$ cat src/rtl/uart_mul_frontend.sv
`timescale 1ns/1ps
// uart_mul_frontend
//
// Serial front end for an 8-bit combinational multiplier. Two UART bytes arrive
// on rx_i (operand A, then operand B) and are driven onto mul_a_o / mul_b_o.
// One cycle later the 16-bit product on prod_i is captured and sent back on
// tx_o as two UART bytes, low byte first, with no idle gap between them.
//
// Optional feature: define UART_MUL_PARITY_EN to switch both directions from
// 8N1 to 8E1. An RX parity mismatch is treated like a bad stop bit.
//
// Ports
//   clk          single clock, rising edge
//   rst          asynchronous active-high reset
//   rx_i         UART receive line, idle high, asynchronous to clk
//   tx_o         UART transmit line, idle high (registered)
//   mul_a_o      operand A to the multiplier
//   mul_b_o      operand B to the multiplier
//   prod_i       product from the multiplier (mul_a_o * mul_b_o)
//   busy_o       high from B accepted until the high-byte stop bit ends
//   frame_err_o  one-cycle pulse on a bad received frame
module uart_mul_frontend #(
  parameter int unsigned CLKS_PER_BIT = 87
) (
  input  logic        clk,
  input  logic        rst,
  input  logic        rx_i,
  output logic        tx_o,
  output logic [7:0]  mul_a_o,
  output logic [7:0]  mul_b_o,
  input  logic [15:0] prod_i,
  output logic        busy_o,
  output logic        frame_err_o
);

  localparam int unsigned CntW = $clog2(CLKS_PER_BIT + 1);
  localparam logic [CntW-1:0] CntOne   = CntW'(1);
  localparam logic [CntW-1:0] BitLast  = CntW'(CLKS_PER_BIT - 1);
  localparam logic [CntW-1:0] HalfLast = CntW'(CLKS_PER_BIT / 2 - 1);

  typedef enum logic [2:0] {
    RxIdle,
    RxStart,
    RxData,
    RxParity,
    RxStop
  } rx_state_e;

  typedef enum logic [2:0] {
    TxIdle,
    TxStart,
    TxData,
    TxParity,
    TxStop
  } tx_state_e;

  typedef enum logic [2:0] {
    CmdWaitA,
    CmdWaitB,
    CmdCapture,
    CmdSendLo,
    CmdSendHi
  } cmd_state_e;

  // ---------------------------------------------------------------------------
  // Input synchronizer
  // ---------------------------------------------------------------------------
  logic [1:0] sync_q;
  logic       rx_s;

  always_ff @(posedge clk or posedge rst) begin
    if (rst) begin
      sync_q <= 2'b11;
    end else begin
      sync_q <= {sync_q[0], rx_i};
    end
  end

  assign rx_s = sync_q[1];

  // ---------------------------------------------------------------------------
  // RX path
  // ---------------------------------------------------------------------------
  rx_state_e       rx_state_q;
  logic [CntW-1:0] rx_cnt_q;
  logic [2:0]      rx_bit_q;
  logic [7:0]      rx_shift_q;
  // Cleared after each frame; a new start is only accepted once the line has
  // been seen high again, so a stuck-low line after a bad stop bit is ignored.
  logic            rx_armed_q;
  logic            rx_stop_hit;
  logic            rx_bad;
  logic            rx_valid;
  logic            rx_ferr;

`ifdef UART_MUL_PARITY_EN
  logic rx_par_err_q;
  assign rx_bad = !rx_s || rx_par_err_q;
`else
  assign rx_bad = !rx_s;
`endif

  assign rx_stop_hit = (rx_state_q == RxStop) && (rx_cnt_q == BitLast);
  assign rx_valid    = rx_stop_hit && !rx_bad;
  assign rx_ferr     = rx_stop_hit && rx_bad;

  always_ff @(posedge clk or posedge rst) begin
    if (rst) begin
      rx_state_q   <= RxIdle;
      rx_cnt_q     <= '0;
      rx_bit_q     <= 3'd0;
      rx_shift_q   <= 8'h00;
      rx_armed_q   <= 1'b1;
      frame_err_o  <= 1'b0;
`ifdef UART_MUL_PARITY_EN
      rx_par_err_q <= 1'b0;
`endif
    end else begin
      frame_err_o <= rx_ferr;
      case (rx_state_q)
        RxIdle: begin
          rx_cnt_q <= '0;
          if (!rx_armed_q) begin
            rx_armed_q <= rx_s;
          end else if (!rx_s) begin
            rx_armed_q <= 1'b0;
            rx_state_q <= RxStart;
          end
        end
        RxStart: begin
          if (rx_cnt_q == HalfLast) begin
            rx_cnt_q <= '0;
            rx_bit_q <= 3'd0;
            // Line back high at mid start bit: glitch, not a frame.
            rx_state_q <= rx_s ? RxIdle : RxData;
          end else begin
            rx_cnt_q <= rx_cnt_q + CntOne;
          end
        end
        RxData: begin
          if (rx_cnt_q == BitLast) begin
            rx_cnt_q   <= '0;
            rx_shift_q <= {rx_s, rx_shift_q[7:1]};
            rx_bit_q   <= rx_bit_q + 3'd1;
            if (rx_bit_q == 3'd7) begin
`ifdef UART_MUL_PARITY_EN
              rx_state_q <= RxParity;
`else
              rx_state_q <= RxStop;
`endif
            end
          end else begin
            rx_cnt_q <= rx_cnt_q + CntOne;
          end
        end
`ifdef UART_MUL_PARITY_EN
        RxParity: begin
          if (rx_cnt_q == BitLast) begin
            rx_cnt_q     <= '0;
            rx_par_err_q <= rx_s ^ (^rx_shift_q);
            rx_state_q   <= RxStop;
          end else begin
            rx_cnt_q <= rx_cnt_q + CntOne;
          end
        end
`endif
        RxStop: begin
          if (rx_cnt_q == BitLast) begin
            rx_cnt_q   <= '0;
            rx_state_q <= RxIdle;
          end else begin
            rx_cnt_q <= rx_cnt_q + CntOne;
          end
        end
        default: begin
          rx_cnt_q   <= '0;
          rx_state_q <= RxIdle;
        end
      endcase
    end
  end

  // ---------------------------------------------------------------------------
  // TX path
  // ---------------------------------------------------------------------------
  tx_state_e       tx_state_q;
  logic [CntW-1:0] tx_cnt_q;
  logic [2:0]      tx_bit_q;
  logic [7:0]      tx_shift_q;
  logic            tx_done;
  logic            tx_load;
  logic [7:0]      tx_byte;

`ifdef UART_MUL_PARITY_EN
  logic tx_par_q;
`endif

  // Last cycle of the stop bit; a load in this cycle starts the next byte
  // without any idle gap.
  assign tx_done = (tx_state_q == TxStop) && (tx_cnt_q == BitLast);

  always_ff @(posedge clk or posedge rst) begin
    if (rst) begin
      tx_state_q <= TxIdle;
      tx_cnt_q   <= '0;
      tx_bit_q   <= 3'd0;
      tx_shift_q <= 8'h00;
      tx_o       <= 1'b1;
`ifdef UART_MUL_PARITY_EN
      tx_par_q   <= 1'b0;
`endif
    end else if (tx_load) begin
      tx_state_q <= TxStart;
      tx_cnt_q   <= '0;
      tx_bit_q   <= 3'd0;
      tx_shift_q <= tx_byte;
      tx_o       <= 1'b0;
`ifdef UART_MUL_PARITY_EN
      tx_par_q   <= ^tx_byte;
`endif
    end else begin
      case (tx_state_q)
        TxIdle: begin
          tx_cnt_q <= '0;
          tx_o     <= 1'b1;
        end
        TxStart: begin
          if (tx_cnt_q == BitLast) begin
            tx_cnt_q   <= '0;
            tx_state_q <= TxData;
            tx_o       <= tx_shift_q[0];
          end else begin
            tx_cnt_q <= tx_cnt_q + CntOne;
          end
        end
        TxData: begin
          if (tx_cnt_q == BitLast) begin
            tx_cnt_q <= '0;
            if (tx_bit_q == 3'd7) begin
`ifdef UART_MUL_PARITY_EN
              tx_state_q <= TxParity;
              tx_o       <= tx_par_q;
`else
              tx_state_q <= TxStop;
              tx_o       <= 1'b1;
`endif
            end else begin
              tx_bit_q   <= tx_bit_q + 3'd1;
              tx_shift_q <= {1'b0, tx_shift_q[7:1]};
              tx_o       <= tx_shift_q[1];
            end
          end else begin
            tx_cnt_q <= tx_cnt_q + CntOne;
          end
        end
`ifdef UART_MUL_PARITY_EN
        TxParity: begin
          if (tx_cnt_q == BitLast) begin
            tx_cnt_q   <= '0;
            tx_state_q <= TxStop;
            tx_o       <= 1'b1;
          end else begin
            tx_cnt_q <= tx_cnt_q + CntOne;
          end
        end
`endif
        TxStop: begin
          if (tx_cnt_q == BitLast) begin
            tx_cnt_q   <= '0;
            tx_state_q <= TxIdle;
          end else begin
            tx_cnt_q <= tx_cnt_q + CntOne;
          end
          tx_o <= 1'b1;
        end
        default: begin
          tx_cnt_q   <= '0;
          tx_state_q <= TxIdle;
          tx_o       <= 1'b1;
        end
      endcase
    end
  end

  // ---------------------------------------------------------------------------
  // Command FSM
  // ---------------------------------------------------------------------------
  cmd_state_e cmd_state_q;
  // The low product byte is latched straight into the TX shifter at capture,
  // so only the high byte needs holding here until SEND_HI.
  logic [7:0] result_hi_q;

  always_comb begin
    tx_load = 1'b0;
    tx_byte = 8'h00;
    case (cmd_state_q)
      CmdCapture: begin
        if (!rx_ferr) begin
          tx_load = 1'b1;
          tx_byte = prod_i[7:0];
        end
      end
      CmdSendLo: begin
        if (tx_done) begin
          tx_load = 1'b1;
          tx_byte = result_hi_q;
        end
      end
      default: ;
    endcase
  end

  always_ff @(posedge clk or posedge rst) begin
    if (rst) begin
      cmd_state_q <= CmdWaitA;
      mul_a_o     <= 8'h00;
      mul_b_o     <= 8'h00;
      busy_o      <= 1'b0;
      result_hi_q <= 8'h00;
    end else begin
      case (cmd_state_q)
        CmdWaitA: begin
          if (rx_valid) begin
            mul_a_o     <= rx_shift_q;
            cmd_state_q <= CmdWaitB;
          end
        end
        CmdWaitB: begin
          if (rx_valid) begin
            mul_b_o     <= rx_shift_q;
            busy_o      <= 1'b1;
            cmd_state_q <= CmdCapture;
          end else if (rx_ferr) begin
            cmd_state_q <= CmdWaitA;
          end
        end
        CmdCapture: begin
          if (rx_ferr) begin
            busy_o      <= 1'b0;
            cmd_state_q <= CmdWaitA;
          end else begin
            result_hi_q <= prod_i[15:8];
            cmd_state_q <= CmdSendLo;
          end
        end
        CmdSendLo: begin
          if (tx_done) begin
            cmd_state_q <= CmdSendHi;
          end
        end
        CmdSendHi: begin
          if (tx_done) begin
            busy_o      <= 1'b0;
            cmd_state_q <= CmdWaitA;
          end
        end
        default: begin
          busy_o      <= 1'b0;
          cmd_state_q <= CmdWaitA;
        end
      endcase
    end
  end

endmodule

$ cat config.mk
export PLATFORM = asap7
export DESIGN_NAME = uart_mul_frontend
export DESIGN_NICKNAME = d
export VERILOG_FILES = /design/src/rtl/uart_mul_frontend.sv
export SDC_FILE = /design/constraint.sdc
export NUM_CORES = 1
export LEC_CHECK = 0
export BUFFER_PORTS_ARGS = -buffer_cell BUFx2_ASAP7_75t_R
export CAP_MARGIN = 20
export CELL_PAD_IN_SITES_DETAIL_PLACEMENT = 1
export CELL_PAD_IN_SITES_GLOBAL_PLACEMENT = 2
export CORE_MARGIN = 0.75
export CORE_UTILIZATION = 46
export CORNER = TC
export CTS_BUF_LIST = BUFx4_ASAP7_75t_R
export CTS_CLUSTER_DIAMETER = 5
export DETAILED_ROUTE_END_ITERATION = 6
export PLACE_DENSITY = 0.95
export RECOVER_POWER = 25
export SYNTH_ARGS = -nofsm -noshare
export SYNTH_HDL_FRONTEND = slang
export SYNTH_SLANG_ARGS = --single-unit
$ cat constraint.sdc
# times in ps, capacitances in fF
create_clock -name clk -period 840 [get_ports clk]
set_input_delay 252 -clock clk [delete_from_list [all_inputs] [get_ports clk]]
set_output_delay 252 -clock clk [all_outputs]
set_load 0.5 [all_outputs]
$ cat asap7_excerpts/config.mk
# Some lines of asap7/config.mk
# A value set with ?= is a default, which the design's own settings replace.
export DONT_USE_CELLS          = *x1p*_ASAP7* *xp*_ASAP7*
export DONT_USE_CELLS          += SDF* ICG*
export MIN_ROUTING_LAYER       ?= M2
export MIN_CLK_ROUTING_LAYER   ?= M4
export MAX_ROUTING_LAYER       ?= M7
$ cat asap7_excerpts/tech.lef
# Some lines of asap7/lef/asap7_tech_1x_201209.lef
LAYER M1
  TYPE ROUTING ;
  DIRECTION VERTICAL ;
  PITCH 0.036 ;
  WIDTH 0.018 ;
END M1
LAYER M2
  TYPE ROUTING ;
  DIRECTION HORIZONTAL ;
  WIDTH 0.018 ;
  PITCH 0.045 0.036 ;
END M2
LAYER M3
  TYPE ROUTING ;
  DIRECTION VERTICAL ;
  PITCH 0.036 ;
  WIDTH 0.018 ;
END M3
LAYER M4
  TYPE ROUTING ;
  DIRECTION HORIZONTAL ;
  PITCH 0.048 ;
  WIDTH 0.024 ;
END M4
LAYER M5
  TYPE ROUTING ;
  DIRECTION VERTICAL ;
  PITCH 0.048 ;
  WIDTH 0.024 ;
END M5
LAYER M6
  TYPE ROUTING ;
  DIRECTION HORIZONTAL ;
  PITCH 0.064 ;
  WIDTH 0.032 ;
END M6
LAYER M7
  TYPE ROUTING ;
  DIRECTION VERTICAL ;
  PITCH 0.064 ;
  WIDTH 0.032 ;
  TYPE ROUTING ;
  DIRECTION VERTICAL ;
END M7
# Some lines of asap7/lef/asap7sc7p5t_28_R_1x_220121a.lef
SITE asap7sc7p5t
  CLASS CORE ;
  SIZE 0.054 BY 0.270 ;
END asap7sc7p5t
$ cat asap7_excerpts/setRC.tcl
# Some lines of asap7/setRC.tcl
# kohm/um and fF/um, for estimates until the routed wires are extracted.
set_layer_rc -layer M2 -resistance 4.62311E-02 -capacitance 1.84542E-01
set_layer_rc -layer M3 -resistance 3.63251E-02 -capacitance 1.53955E-01
set_layer_rc -layer M4 -resistance 2.03083E-02 -capacitance 1.89434E-01
set_layer_rc -layer M5 -resistance 1.93005E-02 -capacitance 1.71593E-01
set_layer_rc -layer M6 -resistance 1.18619E-02 -capacitance 1.76146E-01
set_layer_rc -layer M7 -resistance 1.25311E-02 -capacitance 1.47030E-01
set_wire_rc -signal -resistance 3.23151E-02 -capacitance 1.73323E-01
set_wire_rc -clock -resistance 5.13971E-02 -capacitance 1.44549E-01
$ cat asap7_excerpts/cells.lib
/* Excerpt of the cell library that the flow read, with its values unchanged. Cells: for some kinds
   of gate, the type with the most total area after synthesis of the first run. Some cells of the
   worst setup path after synthesis of the first run are included. Delay tables are given for some
   arcs of that path, cut to the rows and columns near its slews and loads. All files have the units
   and conditions of the first. Everything else is left out. */
/* asap7/lib/NLDM/asap7sc7p5t_AO_RVT_TT_nldm_211120.lib.gz */
library (asap7sc7p5t_AO_RVT_TT_nldm_211120) {
  delay_model : table_lookup;
  capacitive_load_unit (1,ff);
  leakage_power_unit : "1pW";
  time_unit : "1ps";
  voltage_unit : "1V";
  nom_temperature : 25;
  nom_voltage : 0.7;
  operating_conditions (PVT_0P7V_25C) {
    process : 1;
    temperature : 25;
    voltage : 0.7;
  }
  cell (AOI21x1_ASAP7_75t_R) {
    area : 0.11664;
    leakage_power () {
      value : 126.959;
    }
    pin (Y) {
      direction : output;
      function : "(!A1 * !B) + (!A2 * !B)";
    }
    pin (A1) {
      direction : input;
      capacitance : 1.11252;
    }
    pin (A2) {
      direction : input;
      capacitance : 0.963289;
    }
    pin (B) {
      direction : input;
      capacitance : 1.13437;
    }
  }
}
/* asap7/lib/NLDM/asap7sc7p5t_INVBUF_RVT_TT_nldm_220122.lib.gz */
library (asap7sc7p5t_INVBUF_RVT_TT_nldm_211120) {
  lu_table_template (delay_template_7x7_x1) {
    variable_1 : input_net_transition;
    variable_2 : total_output_net_capacitance;
  }
  cell (INVx1_ASAP7_75t_R) {
    area : 0.04374;
    leakage_power () {
      value : 51.1588;
    }
    pin (Y) {
      direction : output;
      function : "!A";
      timing () {
        related_pin : "A";
        timing_sense : negative_unate;
        timing_type : combinational;
        cell_rise (delay_template_7x7_x1) {
          index_1 ("20, 40");
          index_2 ("0.72, 1.44, 2.88");
          values ( \
            "11.5932, 15.2686, 21.1646", \
            "15.6899, 20.6986, 28.2361" \
          );
        }
      }
    }
    pin (A) {
      direction : input;
      capacitance : 0.619928;
    }
  }
}
/* asap7/lib/NLDM/asap7sc7p5t_SEQ_RVT_TT_nldm_220123.lib */
library (asap7sc7p5t_SEQ_RVT_TT_nldm_220123) {
  lu_table_template (delay_template_7x7) {
    variable_1 : input_net_transition;
    variable_2 : total_output_net_capacitance;
  }
  cell (DFFASRHQNx1_ASAP7_75t_R) {
    area : 0.37908;
    leakage_power () {
      value : 288.555;
    }
    pin (QN) {
      direction : output;
      function : "IQN";
      timing () {
        related_pin : "CLK";
        timing_sense : non_unate;
        timing_type : rising_edge;
        cell_fall (delay_template_7x7) {
          index_1 ("5, 10");
          index_2 ("0.72, 1.44, 2.88, 5.76");
          values ( \
            "52.3163, 58.133, 67.2161, 80.6453", \
            "54.0278, 59.8579, 68.9454, 82.3745" \
          );
        }
      }
    }
    pin (CLK) {
      direction : input;
      capacitance : 0.462899;
    }
    pin (D) {
      direction : input;
      capacitance : 0.561679;
    }
    pin (RESETN) {
      direction : input;
      capacitance : 0.73979;
    }
    pin (SETN) {
      direction : input;
      capacitance : 1.07945;
    }
    ff (IQN,IQNN) {
      clear : "!SETN";
      clocked_on : "CLK";
      next_state : "!D";
      preset : "!RESETN";
    }
  }
}
/* asap7/lib/NLDM/asap7sc7p5t_SIMPLE_RVT_TT_nldm_211120.lib.gz */
library (asap7sc7p5t_SIMPLE_RVT_TT_nldm_211120) {
  cell (AND2x2_ASAP7_75t_R) {
    area : 0.08748;
    leakage_power () {
      value : 149.786;
    }
    pin (Y) {
      direction : output;
      function : "(A * B)";
    }
    pin (A) {
      direction : input;
      capacitance : 0.483326;
    }
    pin (B) {
      direction : input;
      capacitance : 0.526322;
    }
  }
  cell (OR3x1_ASAP7_75t_R) {
    area : 0.08748;
    leakage_power () {
      value : 98.7865;
    }
    pin (Y) {
      direction : output;
      function : "(A) + (B) + (C)";
    }
    pin (A) {
      direction : input;
      capacitance : 0.591509;
    }
    pin (B) {
      direction : input;
      capacitance : 0.553062;
    }
    pin (C) {
      direction : input;
      capacitance : 0.553348;
    }
  }
}
# The excerpt's cells in the synthesized netlist of the first run
[synth_cell_usage] cell_type="DFFASRHQNx1" n=75 area_um2=28.431
[synth_cell_usage] cell_type="AOI21x1" n=27 area_um2=3.149
[synth_cell_usage] cell_type="AND2x2" n=35 area_um2=3.062
[synth_cell_usage] cell_type="INVx1" n=62 area_um2=2.712
[synth_cell_usage] cell_type="OR3x1" n=23 area_um2=2.012
[synth_cell_usage] cell_type="types not in the excerpt (28)" n=184 area_um2=20.164
[synth_cell_usage] cell_type="total" n=406 area_um2=59.530

# Slew, load and delay along the worst setup path after synthesis of the first run
# OpenSTA, ideal clock, no wires.
[synth_launch] path_kind="register to output" launch_clock_arrival_ps=0.0
[synth_arcs] cell_type="DFFASRHQNx1" arc="CLK to QN" edge_in_out="rise to fall" in_slew_ps=0.0 fanout=3 load_cap_fF=2.26 arc_delay_ps=61.6 out_arrival_ps=61.6
[synth_arcs] cell_type="INVx1" arc="A to Y" edge_in_out="fall to rise" in_slew_ps=33.7 fanout=1 load_cap_fF=0.50 arc_delay_ps=13.0 out_arrival_ps=74.6
[synth_path_end] arrival_time_ps=74.6 t_required_ps=588.0 setup_slack_ps=513.4

==> results of run 1 <==
[worst paths after layout]
| path | end | slack, ps | cells after the start |
|---|---|---|---|
| max | rx_cnt_q[2]$_DFF_PP0_ | 395 | 3 |
| min | sync_q[1]$_DFF_PP1_ | 46 | 1 |
| max reg2reg | tx_shift_q[1]$_DFFE_PP0P_ | 502 | 5 |
| min reg2reg | sync_q[1]$_DFF_PP1_ | 46 | 1 |
| max in group clk | busy_o | 416 | 2 |
| min in group asynchronous | tx_shift_q[3]$_DFFE_PP0P_ | 268 | 2 |
[per-stage QoR]
step	hold slack (ps)	total power [W]	setup WS [ps]	utilization [%]
2_1_floorplan	46.6	0.000122	296	-
3_3_place_gp	47.0	0.000126	423	52.8
3_5_place_dp	48.4	0.000127	421	52.8
4_1_cts	45.6	0.000183	415	53.8
5_1_grt	47.1	0.000190	383	53.8
6_report	45.9	0.000182	395	53.8
[synth_stat cells, types with 5 or more instances]
master / number
AND2x2: 35
AND3x1: 23
AND4x1: 14
AO21x1: 7
AO22x1: 6
AO31x2: 5
AOI21x1: 27
BUFx2: 14
DFFASRHQNx1: 75
INVx1: 62
NAND2x1: 17
NOR2x1: 10
OA211x2: 10
OA21x2: 14
OA22x2: 9
OR2x2: 12
OR3x1: 23
OR4x1: 7
XNOR2x2: 5
[flip-flops by register name, indices dropped and copies added (netlist names), 2 cells and up]
register	flops
cmd_state_q	3
tx_state_q	3
result_hi_q	8
rx_state_q	3
rx_bit_q	3
tx_shift_q	8
tx_bit_q	3
rx_cnt_q	7
tx_cnt_q	7
mul_a_o	8
mul_b_o	8
rx_shift_q	8
sync_q	2
[metal layers]
metal | wire length, µm | GRT usage (%) | vias up
M7 | 0 | 0 | -
M6 | 0 | 0 | 0
M5 | 19 | 2.49 | 0
M4 | 71 | 2.09 | 35
M3 | 581 | 18.3 | 171
M2 | 423 | 19.2 | 2286
M1 | - | - | 1503
[cell type report]
| type | instances | area share [%] |
|---|---|---|
| clock buffer | 10 | 1.51 |
| clock inverter | 3 | 0.346 |
| inverter | 63 | 4.15 |
| multi-input combinational | 248 | 39.4 |
| sequential | 75 | 42.1 |
| tap | 82 | 3.54 |
| tie | 75 | 4.86 |
| timing repair buffer | 38 | 4.13 |
[worst max-delay path, delay by kind of cell]
family   cells  cell delay [ps]
buf+inv      3              246
[power breakdown]
part	leakage, nW	internal (W)	switching (W)	total [W]
combinational	37.8	0.0000230	0.0000250	0.0000480
clock	1.45	0.0000228	0.0000350	0.0000578
sequential	10.9	0.0000683	0.00000834	0.0000766
[logic make-up (layout without fill, tap and decap cells)]
family | Yosys count | in the layout | synth area share (%)
XOR/XNOR | 8 | 8 | 2.16
flip-flops | 75 | 75 | 47.8
buffers and inverters | 82 | 114 | 7.54
AND/OR/NAND/NOR | 148 | 148 | 22.9
AO/OA/AOI/OAI | 92 | 92 | 19.6
other | 1 | 75 | 0.0735
==> impl_metrics.env, run 1 <==
export IMPL_dr_pass1_iters=4
export IMPL_cts_buffer_depth=2
export IMPL_io_buffer_count=37
export IMPL_layout_common_cells="DFFASRHQNx1 (75), TIEHIx1 (75), INVx1 (62), BUFx2 (37), AND2x2 (35)"
export IMPL_multi_input_area_um2=26.6
export IMPL_fin_crit_sh_pct=53.0
export IMPL_synth_top_area_cell="DFFASRHQNx1"
export IMPL_root_buffer="BUFx4"
export IMPL_avgRoutedWirePerCell_um=1.84
export IMPL_insertion_delay_ps=64
export IMPL_syn_inst=406
export IMPL_vias=3995
export IMPL_cts_tree="done"
export IMPL_cap_viol_max_count=0
export IMPL_cp_start_kind="input pin"
export IMPL_violations="max-slew violations"
export IMPL_dp_cells=581
export IMPL_grt_usage_pct=8.59
export IMPL_hold_path_class="reg -> reg"
export IMPL_syn_cell_area_um2=59.5
export IMPL_status="finished, violations left"
export IMPL_worstPathCellList="BUFx2, INVx1, BUFx3"
export IMPL_ir_drop_uv=1180
export IMPL_die_h_um=12.9
export IMPL_die_x_um=12.9
export IMPL_relSlewSlack_pct=-10.5
export IMPL_start_util_pct=47.4
export IMPL_rsz0062_at_grt="false"
export IMPL_critPathMaxFanout=38
export IMPL_drive_gt1_share_pct=28.5
export IMPL_instances_no_fill=594
export IMPL_cts_hold_fix_buffers=0
export IMPL_coreArea_um2=126
export IMPL_die_area_um2=166
export IMPL_maxSlewViolCount=39
export IMPL_post_route_drc_count=0
export IMPL_ys_async_sr_fraction_pct=100
export IMPL_antennaDiodeCount=0
export IMPL_reg2reg_from="cmd_state_q[2]$_DFFE_PP0P_"
export IMPL_cp_slowest_cell="INVx1"
export IMPL_final_design_area_no_fill_um2=67.5
export IMPL_crit_required_ps=924
export IMPL_post_dp_cell_area_um2=66.3
export IMPL_grt_max_degree=39
export IMPL_synth_area_per_cell_um2=0.147
export IMPL_synth_ff_type="DFFASRHQNx1"
export IMPL_worstSetupEndpointType="async pin"
export IMPL_fillCellCount=900
export IMPL_grt_pass1_wl_um=1830
export IMPL_wl_um=1100
export IMPL_synth_top_area_share_pct=47.8
export IMPL_grt_pass1_vias=3939
export IMPL_boundaryPins=38
export IMPL_tightest_slew_ps=354
export IMPL_fin_setup_tns_ps=0
export IMPL_clkSlewWorstSetupHoldPaths_ps=22
export IMPL_max_stage_delay_ps=136
export IMPL_grt_ovfl_total=0
export IMPL_leakagePower_nw=50.1
export IMPL_synthTopCellsByArea="DFFASRHQNx1 (48%), AOI21x1 (5.3%), AND2x2 (5.1%), INVx1 (4.6%), AND3x1 (3.4%)"
export IMPL_synth_seq_cells=75
export IMPL_critPathKind="in -> async"
export IMPL_worstSetupStartpoint="rst"
export IMPL_regArea_um2=28.4
export IMPL_fmax_ghz=2.25
export IMPL_gp_congestion=0.542
export IMPL_cts_max_level=3
export IMPL_hold_viol_final=0
export IMPL_clock_skew_ps=4.46
export IMPL_place_hpwl_um=785
export IMPL_worstPathArrival_ps=529
export IMPL_via_per_inst=6.73
export IMPL_yosysWarningCount=1
export IMPL_cts_setup_buffers=0
export IMPL_setup_viol=0
export IMPL_synth_cell_types=33
export IMPL_p_per_area_nw_per_um2=2700
export IMPL_postRouteAntennaNets=0
export IMPL_drtIter0Drc=62
export IMPL_yosysSeqAreaShare_pct=47.8
export IMPL_row_count=41
export IMPL_finalNetCount=529
export IMPL_cts_buffers_inserted=9
export IMPL_post_route_min_period_ps=445
export IMPL_numClockSinks=75
export IMPL_min_from="sync_q[0]$_DFF_PP1_"
export IMPL_cts_resized=0
export IMPL_syn2layout_area_growth_pct=13.4
Power figures use the tool's default switching activity.
==> run 2: changes to the inputs <==
--- a/config.mk
+++ b/config.mk
@@ -5,17 +5,18 @@
 export SDC_FILE = /design/constraint.sdc
 export NUM_CORES = 1
 export LEC_CHECK = 0
+export ABC_AREA = 1
 export BUFFER_PORTS_ARGS = -buffer_cell BUFx2_ASAP7_75t_R
 export CAP_MARGIN = 20
 export CELL_PAD_IN_SITES_DETAIL_PLACEMENT = 1
 export CELL_PAD_IN_SITES_GLOBAL_PLACEMENT = 2
 export CORE_MARGIN = 0.75
-export CORE_UTILIZATION = 46
+export CORE_UTILIZATION = 38
 export CORNER = TC
 export CTS_BUF_LIST = BUFx4_ASAP7_75t_R
 export CTS_CLUSTER_DIAMETER = 5
 export DETAILED_ROUTE_END_ITERATION = 6
-export PLACE_DENSITY = 0.95
+export PLACE_DENSITY = 0.87
 export RECOVER_POWER = 25
 export SYNTH_ARGS = -nofsm -noshare
 export SYNTH_HDL_FRONTEND = slang
==> constraint.sdc (replaced) <==
# times in ps, capacitances in fF
create_clock -name clk -period 372 [get_ports clk]
set_input_delay 111.6 -clock clk [delete_from_list [all_inputs] [get_ports clk]]
set_output_delay 111.6 -clock clk [all_outputs]
set_load 0.5 [all_outputs]
==> impl_metrics.env, run 2 <==
export IMPL_synth_simple_gate_area_share_pct=27.2
export IMPL_synth_area_per_cell_um2=0.140
export IMPL_cts_resized=0
export IMPL_layout_common_cells="DFFASRHQNx1 (75), TIEHIx1 (75), INVx1 (73), NOR2x1 (66), AO21x1 (41)"
export IMPL_setup_viol=0
export IMPL_place_hpwl_um=767
export IMPL_die_x_um=13.9
export IMPL_dr_pass1_iters=3
export IMPL_cts_max_level=3
export IMPL_cts_buffers_inserted=9
export IMPL_switchingPower_w=0.000157
export IMPL_grt_pass1_wl_um=1710
export IMPL_pwr_share_seq_pct=43.2
export IMPL_multi_input_area_um2=25.9
export IMPL_coreArea_um2=150
export IMPL_rsz0062_at_grt="false"
export IMPL_io_buffer_count=37
export IMPL_relSlewSlack_pct=47.2
export IMPL_postRouteAntennaNets=0
export IMPL_synth_cell_types=28
export IMPL_ir_drop_uv=2470
export IMPL_drtIter0Drc=68
export IMPL_clkSlewWorstSetupHoldPaths_ps=23
export IMPL_cts_hold_fix_buffers=0
export IMPL_synth_compound_area_share_pct=15.4
export IMPL_synth_xor_area_share_pct=1.64
export IMPL_rrSetupSlack_ps=35
export IMPL_synth_commonest_cells="DFFASRHQNx1 (75), INVx1 (73), NOR2x1 (66)"
export IMPL_finalNetCount=559
export IMPL_grt_max_degree=37
export IMPL_leakagePower_nw=49.7
export IMPL_fin_setup_tns_ps=0
export IMPL_p_total_w=0.000392
export IMPL_yosysWarningCount=1
export IMPL_fin_crit_sh_pct=90.5
export IMPL_insertion_delay_ps=63
export IMPL_yosysSeqAreaShare_pct=48.6
export IMPL_drive_gt1_share_pct=15.7
export IMPL_synth_comb_area_leader="simple AND/OR/NAND/NOR gates"
export IMPL_post_route_min_period_ps=337
export IMPL_synth_seq_cells=75
export IMPL_vias=3743
export IMPL_worstSetupEndpointType="flop"
export IMPL_avgRoutedWirePerCell_um=1.60
export IMPL_regArea_um2=28.4
export IMPL_row_count=45
export IMPL_crit_required_ps=419
export IMPL_syn_cell_area_um2=58.5
export IMPL_whs_path_depth=1
export IMPL_wl_um=1010
export IMPL_synth_adder_area_share_pct=0
export IMPL_fmax_ghz=2.97
export IMPL_rr_worst_depth=10
export IMPL_gp_congestion=0.558
export IMPL_cap_viol_max_count=0
export IMPL_numClockSinks=75
export IMPL_critPathMaxFanout=7
export IMPL_ys_async_sr_fraction_pct=100
export IMPL_synth_ff_type="DFFASRHQNx1"
export IMPL_status="complete, no violations"
export IMPL_die_area_um2=194
export IMPL_fillCellCount=999
export IMPL_cts_setup_buffers=0
export IMPL_cts_buffer_depth=2
export IMPL_dp_cells=619
export IMPL_tightest_slew_ps=169
export IMPL_grt_ovfl_total=0
export IMPL_grt_usage_pct=6.86
export IMPL_maxSlewViolCount=0
export IMPL_p_int_w=0.000235
export IMPL_hold_viol_final=0
export IMPL_pwr_share_clk_pct=33.6
export IMPL_start_util_pct=39.0
export IMPL_root_buffer="BUFx4"
export IMPL_via_per_inst=5.91
export IMPL_synthTopCellsByArea="DFFASRHQNx1 (49%), NOR2x1 (9.9%), AO21x1 (6.1%), NAND2x1 (5.8%), INVx1 (5.5%)"
export IMPL_syn_inst=418
export IMPL_boundaryPins=38
export IMPL_yosysMostFrequentCell="DFFASRHQNx1"
export IMPL_die_h_um=13.9
export IMPL_m4WireLength_um=47
export IMPL_m2_length_um=432
export IMPL_hold_path_class="reg -> reg"
export IMPL_cts_tree="done"
export IMPL_syn2layout_area_growth_pct=16.9
export IMPL_grt_pass1_vias=3708
export IMPL_p_comb_share_pct=23.2
export IMPL_cp_start_kind="flop"
export IMPL_wl_m3_um=508
export IMPL_swShare_pct=40.0
export IMPL_post_route_drc_count=0
export IMPL_p_per_area_nw_per_um2=5730
export IMPL_holdWs_ps=46.6
export IMPL_fin_util_pct=45.5
export IMPL_antennaDiodeCount=0
export IMPL_synth_top_area_share_pct=48.6
export IMPL_instances_no_fill=633
export IMPL_critPathKind="reg -> reg"
export IMPL_worstPathArrival_ps=384
export IMPL_synth_top_area_cell="DFFASRHQNx1"
export IMPL_clock_skew_ps=4.50
## run 2: changes by cell type in the layout (fill, tap and decap cells not counted), sizes merged, moves of 14 or more
cell and delta:
AO21 +34, AND2 -31, AND4 -14, OAI21 +20, NOR2 +59, NAND2 +25, AOI21 -21, INV +14
## run 2: path summary, 6_finish.rpt
check                                      start                        end
max in group asynchronous                    rst        sync_q[0]$_DFF_PP1_
max reg2reg                tx_cnt_q[0]$_DFF_PP0_  tx_shift_q[2]$_DFFE_PP0P_
min                          sync_q[0]$_DFF_PP1_        sync_q[1]$_DFF_PP1_
max                        tx_cnt_q[0]$_DFF_PP0_  tx_shift_q[2]$_DFFE_PP0P_
min in group asynchronous                    rst    tx_bit_q[2]$_DFFE_PP0P_
min reg2reg                  sync_q[0]$_DFF_PP1_        sync_q[1]$_DFF_PP1_
## run 2: worst max-delay path, cell delays in order, from the launching register on
cell and delay (ps):
DFFASRHQNx1 78, INVx2 17, NOR2x1 14, NAND2x1 15, NOR2x2 25, NAND2x1 27, NOR2x1 35, NOR2x2 34
NAND2x2 38, OAI21x1 20, NAND2x1 13
## run 2: power by group through the flow
stage               Sequential, W  Combinational (W)  Clock [W]
floorplan                0.000171          0.0000817          0
global placement         0.000174          0.0000902          0
detailed placement       0.000174          0.0000918          0
CTS                      0.000169          0.0000920   0.000135
global route             0.000170          0.0000974   0.000143
finish                   0.000169          0.0000911   0.000132
## run 2: per-stage QoR
| stage | setup slack, ps | instance area (µm²) |
|---|---|---|
| detailed placement | 34.2 | 67.2 |
| CTS | 34.8 | 68.5 |
| finish | 35.3 | 68.4 |
| floorplan | 45.5 | 61.8 |
| global route | 15.8 | 68.4 |
| global placement | 42.1 | 67.2 |
## run 2: logic make-up (layout without fill, tap and decap cells)
family / count (synthesis) / in the layout
simple gates: 166 / 166
compound gates: 85 / 85
buf+inv: 85 / 136
flops: 75 / 75
xor+xnor: 6 / 6
other cells: 1 / 75
## run 2: cell type report
class / count / area share (%)
Timing Repair Buffer: 47 / 5.20
Clock inverter: 5 / 0.554
Inverter: 75 / 4.84
Sequential cell: 75 / 41.6
Tap cell: 90 / 3.84
Clock buffer: 9 / 1.34
Tie cell: 75 / 4.80
Multi-Input combinational cell: 257 / 37.9
## run 2: routing by layer
layer / part of all wire (%) / global-route usage [%]
M7: 0 / 0
M6: 0 / 0
M5: 2.4 / 2.26
M4: 4.6 / 1.77
M3: 50 / 13.9
M2: 43 / 15.7
==> run 3: changes to the inputs <==
--- a/config.mk
+++ b/config.mk
@@ -9,9 +9,9 @@
 export BUFFER_PORTS_ARGS = -buffer_cell BUFx2_ASAP7_75t_R
 export CAP_MARGIN = 20
 export CELL_PAD_IN_SITES_DETAIL_PLACEMENT = 1
-export CELL_PAD_IN_SITES_GLOBAL_PLACEMENT = 2
+export CELL_PAD_IN_SITES_GLOBAL_PLACEMENT = 1
 export CORE_MARGIN = 0.75
-export CORE_UTILIZATION = 38
+export CORE_UTILIZATION = 45
 export CORNER = TC
 export CTS_BUF_LIST = BUFx4_ASAP7_75t_R
 export CTS_CLUSTER_DIAMETER = 5
==> impl_metrics.env, run 3 (same netlist as run 2, synthesis figures left out) <==
export IMPL_cts_max_level=3
export IMPL_die_h_um=12.9
export IMPL_critPathKind="reg -> reg"
export IMPL_wl_um=1050
export IMPL_dr_pass1_iters=3
export IMPL_antennaDiodeCount=0
export IMPL_fin_setup_tns_ps=0
export IMPL_grt_pass1_vias=3821
export IMPL_status="complete, no violations"
export IMPL_grt_max_degree=33
export IMPL_cp_start_kind="flop"
export IMPL_coreArea_um2=129
export IMPL_die_area_um2=167
export IMPL_cts_hold_fix_buffers=0
export IMPL_clkSlewWorstSetupHoldPaths_ps=23
export IMPL_cts_setup_buffers=0
export IMPL_finalNetCount=561
export IMPL_dp_slack_ps=32.1
export IMPL_cap_viol_max_count=0
export IMPL_avgRoutedWirePerCell_um=1.67
export IMPL_clock_skew_ps=4.26
export IMPL_root_buffer="BUFx4"
export IMPL_leakagePower_nw=50.2
export IMPL_cts_resized=0
export IMPL_grtUsagem2_pct=18.1
export IMPL_rsz0062_at_grt="false"
export IMPL_fmax_ghz=2.93
export IMPL_start_util_pct=45.3
export IMPL_critPathMaxFanout=7
export IMPL_boundaryPins=38
export IMPL_die_x_um=12.9
export IMPL_worstSetupEndpointType="flop"
export IMPL_setup_viol=0
export IMPL_worstPathArrival_ps=385
export IMPL_post_route_drc_count=0
export IMPL_grt_usage_pct=8.36
export IMPL_cts_buffers_inserted=9
export IMPL_drtIter0Drc=108
export IMPL_fin_crit_sh_pct=91.7
export IMPL_row_count=42
export IMPL_tightest_slew_ps=248
export IMPL_via_per_inst=6.13
export IMPL_p_per_area_nw_per_um2=5780
export IMPL_relSlewSlack_pct=22.4
export IMPL_ir_drop_uv=2150
export IMPL_grt_pass1_wl_um=1770
export IMPL_crit_required_ps=416
export IMPL_postRouteAntennaNets=0
export IMPL_hold_path_class="in -> reg"
export IMPL_post_route_min_period_ps=341
export IMPL_layout_common_cells="DFFASRHQNx1 (75), TIEHIx1 (75), INVx1 (73), NOR2x1 (66), AO21x1 (41)"
export IMPL_maxSlewViolCount=0
export IMPL_place_hpwl_um=822
export IMPL_gp_congestion=0.572
export IMPL_gr_usage_m3_pct=18.3
export IMPL_drive_gt1_share_pct=16.1
export IMPL_vias=3859
export IMPL_cts_buffer_depth=2
export IMPL_grt_busiest_layer="M3"
export IMPL_io_buffer_count=37
export IMPL_insertion_delay_ps=63
export IMPL_rrSetupSlack_ps=31
export IMPL_cts_tree="done"
export IMPL_use_m4_pct=1.89
export IMPL_grt_ovfl_total=0
export IMPL_worst_slack_ps=30.7
export IMPL_hold_viol_final=0
export IMPL_numClockSinks=75
export IMPL_syn2layout_area_growth_pct=17.1
## run 3: area by class of cell
type	count	area, µm²
inverter	75	3.31
timing repair buffer	49	3.78
clock buffer	10	1.02
tap	84	2.45
fill	905	60.7
multi-input combinational	257	25.9
clock inverter	5	0.379
sequential	75	28.4
tie	75	3.28
## run 3: worst max-delay path, stage by stage (launching register included)
cell and delay, ps:
DFFASRHQNx1 78, INVx2 17, NOR2x1 14, NAND2x1 15, NOR2x2 25, NAND2x1 28
NOR2x1 37, NOR2x2 34, NAND2x2 38, OAI21x1 20, NAND2x1 13
## run 3: per-layer routing
layer  part of all wire, %  up-vias  routed length, µm
M7                       0        -                  0
M5                     2.1        0                 22
M3                      54      173                567
M6                       0        0                  0
M2                      36     2172                382
M1                       -     1490                  -
M4                     7.2       24                 76
## run 3: report_power, final
part / switching [W] / total, W / internal, W
logic: 0.0000623 / 0.0000914 / 0.0000290
registers: 0.0000113 / 0.000169 / 0.000158
clock network: 0.0000821 / 0.000136 / 0.0000538
## run 3: through the flow
step | hold WS (ps) | instance area (µm²) | utilization [%] | std cells | power [W]
2_1_floorplan | 46.6 | 61.8 | - | 492 | 0.000253
3_3_place_gp | 47.0 | 67.2 | 52.0 | 615 | 0.000264
3_5_place_dp | 49.8 | 67.2 | 52.0 | 615 | 0.000265
4_1_cts | 45.5 | 68.6 | 53.1 | 630 | 0.000398
5_1_grt | 41.4 | 68.6 | 53.1 | 630 | 0.000414
6_report | 47.0 | 68.6 | 53.1 | 630 | 0.000396
## run 3: worst paths after layout
check | depth (start not counted) | endpoint | startpoint
setup / recovery | 10 | tx_shift_q[6]$_DFFE_PP0P_ | tx_cnt_q[0]$_DFF_PP0_
hold / removal | 1 | sync_q[0]$_DFF_PP1_ | rx_i
setup reg to reg | 10 | tx_shift_q[6]$_DFFE_PP0P_ | tx_cnt_q[0]$_DFF_PP0_
hold reg to reg | 1 | sync_q[1]$_DFF_PP1_ | sync_q[0]$_DFF_PP1_
max in group asynchronous | 3 | mul_b_o[4]$_DFFE_PP0P_ | rst
min in group asynchronous | 2 | result_hi_q[4]$_DFFE_PP0P_ | rst
